==> src/rtl/spi_miso_arbiter_if.sv <==
// Bus bundle between the slave-side SPI cores and the MISO arbiter.
// The slave modport is the arbiter's view; master is the surrounding logic.
interface spi_miso_arbiter_if #(
  parameter int N_SLAVES = 8,
  parameter int CNT_W    = 8
) ();
  localparam int IDX_W = (N_SLAVES > 1) ? $clog2(N_SLAVES) : 1;

  logic [N_SLAVES-1:0] miso_in;
  logic [N_SLAVES-1:0] oen_in;
  logic                cnt_clr;
  logic                miso_out;
  logic                oen_out;
  logic [IDX_W-1:0]    sel_idx;
  logic                sel_valid;
  logic                conflict;
  logic [CNT_W-1:0]    conflict_cnt;

  modport slave (
    input  miso_in,
    input  oen_in,
    input  cnt_clr,
    output miso_out,
    output oen_out,
    output sel_idx,
    output sel_valid,
    output conflict,
    output conflict_cnt
  );

  modport master (
    output miso_in,
    output oen_in,
    output cnt_clr,
    input  miso_out,
    input  oen_out,
    input  sel_idx,
    input  sel_valid,
    input  conflict,
    input  conflict_cnt
  );
endinterface

==> src/rtl/spi_miso_arbiter.sv <==
// Registered one-hot MISO selector with bus-turnaround gap and
// sticky multi-driver conflict detection plus saturating counter.
module spi_miso_arbiter #(
  parameter int N_SLAVES  = 8,
  parameter int TA_CYCLES = 2,
  parameter int CNT_W     = 8
) (
  input  logic              clk,
  input  logic              rst,
  spi_miso_arbiter_if.slave bus
);
  localparam int IDX_W = (N_SLAVES > 1) ? $clog2(N_SLAVES) : 1;
  localparam bit TA_ZERO = (TA_CYCLES == 0);
  localparam logic [3:0] TA_LAST =
    TA_ZERO ? 4'd0 : 4'(TA_CYCLES - 1);
  localparam logic [CNT_W-1:0] CNT_MAX = '1;

  typedef enum logic [1:0] {
    S_IDLE,
    S_TURN,
    S_SEL,
    S_CONF
  } state_t;

  state_t           r_state;
  state_t           w_nstate;
  logic [IDX_W-1:0] r_idx;
  logic [IDX_W-1:0] w_nidx;
  logic [3:0]       r_ta;
  logic [3:0]       w_nta;

  logic [N_SLAVES-1:0] w_oen;
  logic                w_zero;
  logic                w_multi;
  logic                w_single;
  logic [IDX_W-1:0]    w_idx;
  logic                w_same;
  logic                w_enter;
  logic                w_miso_sel;

  logic             r_miso;
  logic             r_oen;
  logic             r_valid;
  logic             r_conf;
  logic [CNT_W-1:0] r_cnt;

  assign w_oen    = bus.oen_in;
  assign w_zero   = ~|w_oen;
  // x & (x-1) is nonzero iff two or more bits are set
  assign w_multi  = |(w_oen & (w_oen - 1'b1));
  assign w_single = ~w_zero & ~w_multi;
  assign w_same   = (w_idx == r_idx);

  // OR of set-bit indices: exact when one-hot, no priority chain
  always_comb begin
    w_idx = '0;
    for (int i = 0; i < N_SLAVES; i++) begin
      if (w_oen[i]) begin
        w_idx = w_idx | IDX_W'(i);
      end
    end
  end

  always_comb begin
    w_nstate = r_state;
    w_nidx   = r_idx;
    w_nta    = r_ta;
    unique case (r_state)
      S_IDLE: begin
        unique case (1'b1)
          w_multi: w_nstate = S_CONF;
          w_single: begin
            w_nidx   = w_idx;
            w_nta    = '0;
            w_nstate = TA_ZERO ? S_SEL : S_TURN;
          end
          default: w_nstate = S_IDLE;
        endcase
      end
      S_TURN: begin
        unique case (1'b1)
          w_zero:  w_nstate = S_IDLE;
          w_multi: w_nstate = S_CONF;
          default: begin
            if (!w_same) begin
              w_nidx = w_idx;
              w_nta  = '0;
            end else if (r_ta == TA_LAST) begin
              w_nstate = S_SEL;
            end else begin
              w_nta = r_ta + 4'd1;
            end
          end
        endcase
      end
      S_SEL: begin
        unique case (1'b1)
          w_zero:  w_nstate = S_IDLE;
          w_multi: w_nstate = S_CONF;
          default: begin
            if (!w_same) begin
              w_nidx   = w_idx;
              w_nta    = '0;
              w_nstate = TA_ZERO ? S_SEL : S_TURN;
            end
          end
        endcase
      end
      S_CONF: begin
        if (w_zero) begin
          w_nstate = S_IDLE;
        end
      end
      default: w_nstate = S_IDLE;
    endcase
  end

  assign w_enter    = (w_nstate == S_CONF) && (r_state != S_CONF);
  assign w_miso_sel = bus.miso_in[w_nidx];

  always_ff @(posedge clk) begin
    if (rst) begin
      r_state <= S_IDLE;
      r_idx   <= '0;
      r_ta    <= '0;
    end else begin
      r_state <= w_nstate;
      r_idx   <= w_nidx;
      r_ta    <= w_nta;
    end
  end

  // Outputs come from next-state so the pad sees them one edge after sampling
  always_ff @(posedge clk) begin
    if (rst) begin
      r_oen   <= 1'b0;
      r_miso  <= 1'b0;
      r_valid <= 1'b0;
      r_conf  <= 1'b0;
    end else begin
      r_oen   <= (w_nstate == S_SEL);
      r_miso  <= (w_nstate == S_SEL) ? w_miso_sel : 1'b0;
      r_valid <= (w_nstate == S_SEL) || (w_nstate == S_TURN);
      r_conf  <= (w_nstate == S_CONF);
    end
  end

  always_ff @(posedge clk) begin
    if (rst) begin
      r_cnt <= '0;
    end else if (bus.cnt_clr) begin
      r_cnt <= '0;
    end else if (w_enter && (r_cnt != CNT_MAX)) begin
      r_cnt <= r_cnt + 1'b1;
    end
  end

  assign bus.miso_out     = r_miso;
  assign bus.oen_out      = r_oen;
  assign bus.sel_idx      = r_idx;
  assign bus.sel_valid    = r_valid;
  assign bus.conflict     = r_conf;
  assign bus.conflict_cnt = r_cnt;
endmodule
==> src/flat_wrapper.sv <==
// flat-port wrapper written by rule: the top's interface ports become plain ports
module spi_miso_arbiter_flat 
#(
  parameter int N_SLAVES  = 8,
  parameter int TA_CYCLES = 2,
  parameter int CNT_W     = 8
)
  (clk, rst, bus_miso_in, bus_oen_in, bus_cnt_clr, bus_miso_out, bus_oen_out, bus_sel_idx, bus_sel_valid, bus_conflict, bus_conflict_cnt);
  spi_miso_arbiter_if #(.N_SLAVES(N_SLAVES), .CNT_W(CNT_W)) bus_i ();
  input  logic clk;
  input  logic rst;
  input wire logic [$bits(bus_i.miso_in)-1:0] bus_miso_in;
  input wire logic [$bits(bus_i.oen_in)-1:0] bus_oen_in;
  input wire logic [$bits(bus_i.cnt_clr)-1:0] bus_cnt_clr;
  output wire logic [$bits(bus_i.miso_out)-1:0] bus_miso_out;
  output wire logic [$bits(bus_i.oen_out)-1:0] bus_oen_out;
  output wire logic [$bits(bus_i.sel_idx)-1:0] bus_sel_idx;
  output wire logic [$bits(bus_i.sel_valid)-1:0] bus_sel_valid;
  output wire logic [$bits(bus_i.conflict)-1:0] bus_conflict;
  output wire logic [$bits(bus_i.conflict_cnt)-1:0] bus_conflict_cnt;
  assign bus_i.miso_in = bus_miso_in;
  assign bus_i.oen_in = bus_oen_in;
  assign bus_i.cnt_clr = bus_cnt_clr;
  assign bus_miso_out = bus_i.miso_out;
  assign bus_oen_out = bus_i.oen_out;
  assign bus_sel_idx = bus_i.sel_idx;
  assign bus_sel_valid = bus_i.sel_valid;
  assign bus_conflict = bus_i.conflict;
  assign bus_conflict_cnt = bus_i.conflict_cnt;
  spi_miso_arbiter #(.N_SLAVES(N_SLAVES), .TA_CYCLES(TA_CYCLES), .CNT_W(CNT_W)) u_core (.clk(clk), .rst(rst), .bus(bus_i));
endmodule
==> config.mk <==
export PLATFORM = ihp-sg13g2
export DESIGN_NAME = spi_miso_arbiter_flat
export DESIGN_NICKNAME = d
export VERILOG_FILES = /design/src/rtl/spi_miso_arbiter_if.sv /design/src/rtl/spi_miso_arbiter.sv /design/src/flat_wrapper.sv
export SDC_FILE = /design/constraint.sdc
export NUM_CORES = 1
export LEC_CHECK = 0
export ABC_AREA = 1
export BUFFER_PORTS_ARGS = -buffer_cell sg13g2_buf_2
export CAP_MARGIN = 10
export CORE_MARGIN = 20
export CORE_UTILIZATION = 47
export DETAILED_ROUTE_END_ITERATION = 7
export PLACE_DENSITY_LB_ADDON = 0.05
export SLEW_MARGIN = 0
export SYNTH_ARGS = -nofsm -noshare
export SYNTH_HDL_FRONTEND = slang
export SYNTH_SLANG_ARGS = --single-unit
==> constraint.sdc <==
create_clock -name clk -period 2.7 [get_ports clk]
set_input_delay 0.81 -clock clk [delete_from_list [all_inputs] [get_ports clk]]
set_output_delay 0.81 -clock clk [all_outputs]
set_load 0.01 [all_outputs]
# Word level (Yosys, flattened, before mapping)
# Index checks and enable logic that the tools add are counted.
totals:
  regBits: 21
  in_bits: 19
op_classes:
  add_sub_neg: 3
  order_cmp: 1
  eq_ne: 15
  n_mux: 28
  bitwise: 4
  n_reduce_logical: 13
ops:
  columns: ["op", "n"]
  rows:
  - ["$mux 4", 6]
  - ["$mux 3", 7]
  - ["$reduce_or 8->1", 2]
  - ["$mux 2", 6]
  - ["$pmux 2 s2", 3]
  - ["$pmux 4 s3", 1]
  - ["$reduce_or 9->1", 1]
  - ["$add 8x1->8 const B", 1]
  - ["$and 8x8->8", 1]
  - ["$eq 2x2->1 const B", 4]
  - ["$ne 2x2->1 const B", 4]
  - ["$ne 8x8->1 const B", 1]
  - ["$pmux 2 s4", 1]
  - ["$sub 8x1->8 const B", 1]
  - ["$pmux 3 s2", 1]
  - ["$reduce_and 6->1", 1]
  - ["$reduce_or 2->1", 3]
  - ["$add 4x1->4 const B", 1]
  - ["$eq 2x1->1 const B", 2]
  - ["$eq 4x1->1 const B", 1]
  - ["$lt 3x4->1 const B", 1]
  - ["$bmux 1 s3", 1]
  - ["$eq 3x3->1", 1]
  - ["$ne 3x3->1 const B", 1]
  - ["other kinds (9)", 12]

# Logic depth before layout (Yosys ltp)
logic_depth:
  depth_word: 14
  mapped_depth: 17
  ltp_nobuf: 16

# Worst setup path before layout
# OpenSTA, ideal clock, no wires.
synth_timing:
  path_kind: "input-to-reg"
  from: "in bus_oen_in[3]"
  to: "reg u_core.r_cnt[5] (netlist: u_core.bus.conflict_cnt[5])"
  setup_ns: 0.119
  arrival_time_ns: 1.743
  required_time_ns: 2.581
  slack_ns: 0.837
  path_stages: 14
  path_cell_list: "nor2_2 > nand2_2 > xnor2_1 > nand2_1 > nor3_1 > nand2_1 > nand3_1 > nand2_2 > nand2_2 > nor2_2 > buf_8 > nand2_2 > nand2_2 > nor2_2"
synth_between:
  elab_chain_cells: 12
  word_cells_on_any_way: 23
  cone_classes: "add/sub: 1; eq/ne: 2; mux: 12; bitwise: 3; reduce/logical: 5"
synth_rtl:
  columns: ["item", "line_no", "text"]
  rows:
  - ["start: declaration", "flat_wrapper.sv:13", "input wire logic [$bits(bus_i.oen_in)-1:0] bus_oen_in;"]
  - ["branches (longest 8 deep; another with $sub 8x1->8)", null, null]
  - ["$pmux 2 s4 *", "spi_miso_arbiter.sv:68", "unique case (r_state)"]
  - ["$eq 2x2->1 *", "spi_miso_arbiter.sv:118", "assign w_enter = (w_nstate == S_CONF) && (r_state != S_CONF);"]
  - ["$logic_and 1x1->1 *", "spi_miso_arbiter.sv:118", null]
  - ["$logic_and 1x1->1 *", "spi_miso_arbiter.sv:153", "end else if (w_enter && (r_cnt != CNT_MAX)) begin"]
  - ["end signal: assignment", "spi_miso_arbiter.sv:154", "r_cnt <= r_cnt + 1'b1;"]
  - ["end: declaration", "spi_miso_arbiter.sv:45", "logic [CNT_W-1:0] r_cnt;"]
# Mark *: on every way between the ends.
# A chain may end at the register's enable or synchronous reset.

# Worst setup path in the final report
layout_timing:
  from: "in bus_oen_in[3]"
  to: "reg u_core.r_cnt[3] (netlist: u_core.bus.conflict_cnt[3])"
# The elaborated chain is that of the path after synthesis.

==> key figures <==
Global route
  – GR Util Metal4: 0%
  – GR peak layer: Metal2
  – Pin count of the biggest net entering global routing: 9
  – Gr usage total: 5.38%
  – Metal2 Use GR: between 10% and 20%
  – Initial antenna violation count: 0
  – Metal3 usage: ~8.4%
  – Global-route wire length before repair: 7770 µm
  – Vias in the first global route: 1342
  – Total gr overflow: 0

Detailed routing
  – DRC violations left: 0
  – Post-Route WL: 4560 µm
  – DRT antenna net count: 0
  – Vias/cell: 4.98
  – Vias: 1270
  – WL/cell: about 18 µm
  – Length of the first detailed-routing pass in iterations: 4
  – Initial DRC Count: 64

Worst hold path
  – Min-delay src: u_core.bus.conflict_cnt[2]$_SDFFE_PP0P_
  – Hold Path Cell Cnt: 2
  – Worst Hold Class: flop to flop

Timing
  – Final period utilization: 79.4%
  – Max frequency: about 470 MHz
  – Setup_tns: 0 ns
  – Max-fanout violation count: 0
  – Tightest Pin Transition: 0.300 ns
  – Endpoints failing setup: 0
  – Final Hold Violating Endpoints: 0
  – Fin. max-slew vios: 0
  – RSZ-0062 raised after global routing: no
  – Fin crit period: between 2 and 2.5 ns
  – Worst relative slew slack: 88.0%
  – Clk_skew: 0.00790 ns
  – Setup WS post-layout: 0.557 ns

Floorplan
  – Cell row count: 18
  – Initial core utilization: 51.5%
  – DIE HEIGHT: 114 µm
  – Tap cells: 0
  – # IOs: 34
  – Chip Width: ~110 µm
  – Die area: around 13000 µm²
  – Core area: 5000 µm²

Yosys
  – Leading post-synthesis cells by cell area: dfrbpq_1 (40%), nand2_1 (9.3%), nand2_2 (7.2%), nand3_1 (6.7%), nor2_2 (5.5%)
  – Post-synthesis sequential area ratio: roughly two fifths
  – Register bit count reported by yosys: 21
  – Synth Warn #: 1
  – Mapped Cells: 195
  – Synth top area share: between 30% and 40%
  – Syn_area_per_cell: 13.2 µm²
  – Cell area after synthesis: 2570 µm²
  – Biggest area consumer among synthesized cells: dfrbpq_1
  – Synth unique cells: 27

Placement
  – Port-buffer cells: 33
  – Post-DP HPWL: 3810 µm
  – GP Congestion: between 0.5 and 0.6
  – DP Worst Slack: 0.398 ns

Final layout
  – Utilization after layout: 61.7%
  – Fraction of final layout cells sized beyond drive strength 1: 30.2%
  – Fillers: ~290
  – Diode count: 0
  – Nets: roughly 270
  – Area Overhead vs Synth: 19.7%

Worst setup path
  – Worst Path Required: 2.77 ns
  – Worst setup EP type: flop
  – Reg-to-reg startpoint: u_core.bus.conflict_cnt[0]$_SDFFE_PP0P_
  – Crit Path Max Fanout: 8
  – Worst setup startpoint: bus_oen_in[3]
  – Startpoint Class: input pin
  – FF-to-FF setup slack: roughly 1.1 ns
  – R2R cell count: 17
  – WP data arrival: approximately 2.2 ns
  – Setup CP Type: input pin to flop

CTS
  – CTS tree: built
  – Worst-Skew Late Latency: 0.19 ns
  – CTS Hold Bufs: 0
  – Resized Gates After CTS: 0
  – Clock slew at reported path FFs: 0.04 ns
  – H-tree depth: 2
  – TritonCTS Buffers: 5
  – Post-CTS Setup Repair Bufs: 0
  – Clk sinks: 21
  – Root Driver: buf_4
  – Clock Tree Buf Depth: 2

Run status
  – Status: finished clean

Run
  – Max-cap violations: 0

Power
  – Pleak: 131 nW
  – Worst vdd ir: 1380 µV
  – PD cells: ~200 nW/µm²
==> sequential cells by signal, summed over array words and instances (netlist names) <==
| name | count |
|---|---|
| u_core.bus.oen_out | 1 |
| u_core.bus.conflict_cnt | 8 |
| u_core.bus.miso_out | 1 |
| u_core.r_state | 2 |
| u_core.r_ta | 4 |
| u_core.bus.conflict | 1 |
| u_core.bus.sel_idx | 3 |
| u_core.bus.sel_valid | 1 |
==> metrics by stage <==
stage	hold slack [ns]	cell area, µm²	total power, mW	instances
after floorplan	0.294	2720	0.471	215
after global placement	0.279	2990	0.486	247
after detailed placement	0.285	2990	0.488	247
after CTS	0.299	3080	0.632	255
after global routing	0.316	3080	0.654	255
final	0.295	3080	0.625	255
==> metal layers <==
| metal | wire, µm | vias to the layer above |
|---|---|---|
| Metal1 | - | 728 |
| Metal5 | 0 | - |
| Metal4 | 35 | 0 |
| Metal2 | 2630 | 530 |
| Metal3 | 1890 | 12 |
==> power breakdown <==
group	switching [mW]	internal (mW)
clock	0.0695	0.0715
combinational	0.0341	0.0223
sequential	0.00271	0.424
total	0.106	0.518
==> worst paths after layout <==
kind	endpoint
max	u_core.bus.conflict_cnt[3]$_SDFFE_PP0P_
min	u_core.bus.conflict_cnt[2]$_SDFFE_PP0P_
max reg2reg	u_core.bus.conflict_cnt[1]$_SDFFE_PP0P_
min reg2reg	u_core.bus.conflict_cnt[2]$_SDFFE_PP0P_
==> synthesized netlist by cell type <==
| master | instances |
|---|---|
| nand3_1 | 19 |
| tiehi | 1 |
| nand2b_1 | 6 |
| a21o_1 | 1 |
| inv_1 | 25 |
| nor2_2 | 13 |
| a21oi_2 | 4 |
| xnor2_1 | 3 |
| nor4_1 | 1 |
| dfrbpq_1 | 21 |
| nor2b_2 | 2 |
| and2_1 | 1 |
| a21oi_1 | 12 |
| nor3_1 | 2 |
| nor2_1 | 12 |
| buf_8 | 1 |
| nand3b_1 | 2 |
| nand2_2 | 17 |
| o21ai_1 | 4 |
| nor2b_1 | 2 |
| xor2_1 | 2 |
| or2_1 | 1 |
| buf_2 | 1 |
| nand4_1 | 5 |
| inv_2 | 3 |
| nand2_1 | 33 |
| buf_1 | 1 |
==> final cells by class <==
| cell class | instances | area, µm² | share of cell area (%) |
|---|---|---|---|
| clock buffer | 5 | 72.6 | 2.36 |
| clock inverter | 3 | 16.3 | 0.530 |
| inverter | 28 | 158 | 5.12 |
| multi-input combinational | 142 | 1340 | 43.5 |
| sequential | 21 | 1030 | 33.4 |
| tie | 21 | 152 | 4.95 |
| timing repair buffer | 35 | 314 | 10.2 |
==> cells by family (layout without fill, tap and decap cells) <==
logic type	Yosys count	after routing	synth area share (%)
AOI/OAI and AO/OA	21	21	8.39
buffers and inverters	31	71	7.69
DFF	21	21	40.0
and+or+nand+nor	116	116	40.8
xor gates and xnor gates	5	5	2.82
other	1	21	0.282
==> worst max-delay path, cell delays in order <==
cell     delay (ns)
buf_2          0.07
nor2_2         0.11
nand2_2        0.08
xnor2_1        0.13
nand2_1        0.08
nor3_1         0.17
nor2_1         0.07
nand2_1        0.06
a21oi_2        0.09
nor2_2         0.14
buf_1          0.22
a21oi_1        0.12
nor2_2         0.05
==> cells in the final DEF (no fill, tap or decap), types with 12 or more instances in the layout <==
master	instances
buf_2	33
nor2_2	13
nand2_2	17
inv_1	28
a21oi_1	12
dfrbpq_1	21
tiehi	21
nand3_1	19
nand2_1	33
nor2_1	12
Power figures use the tool's default switching activity.
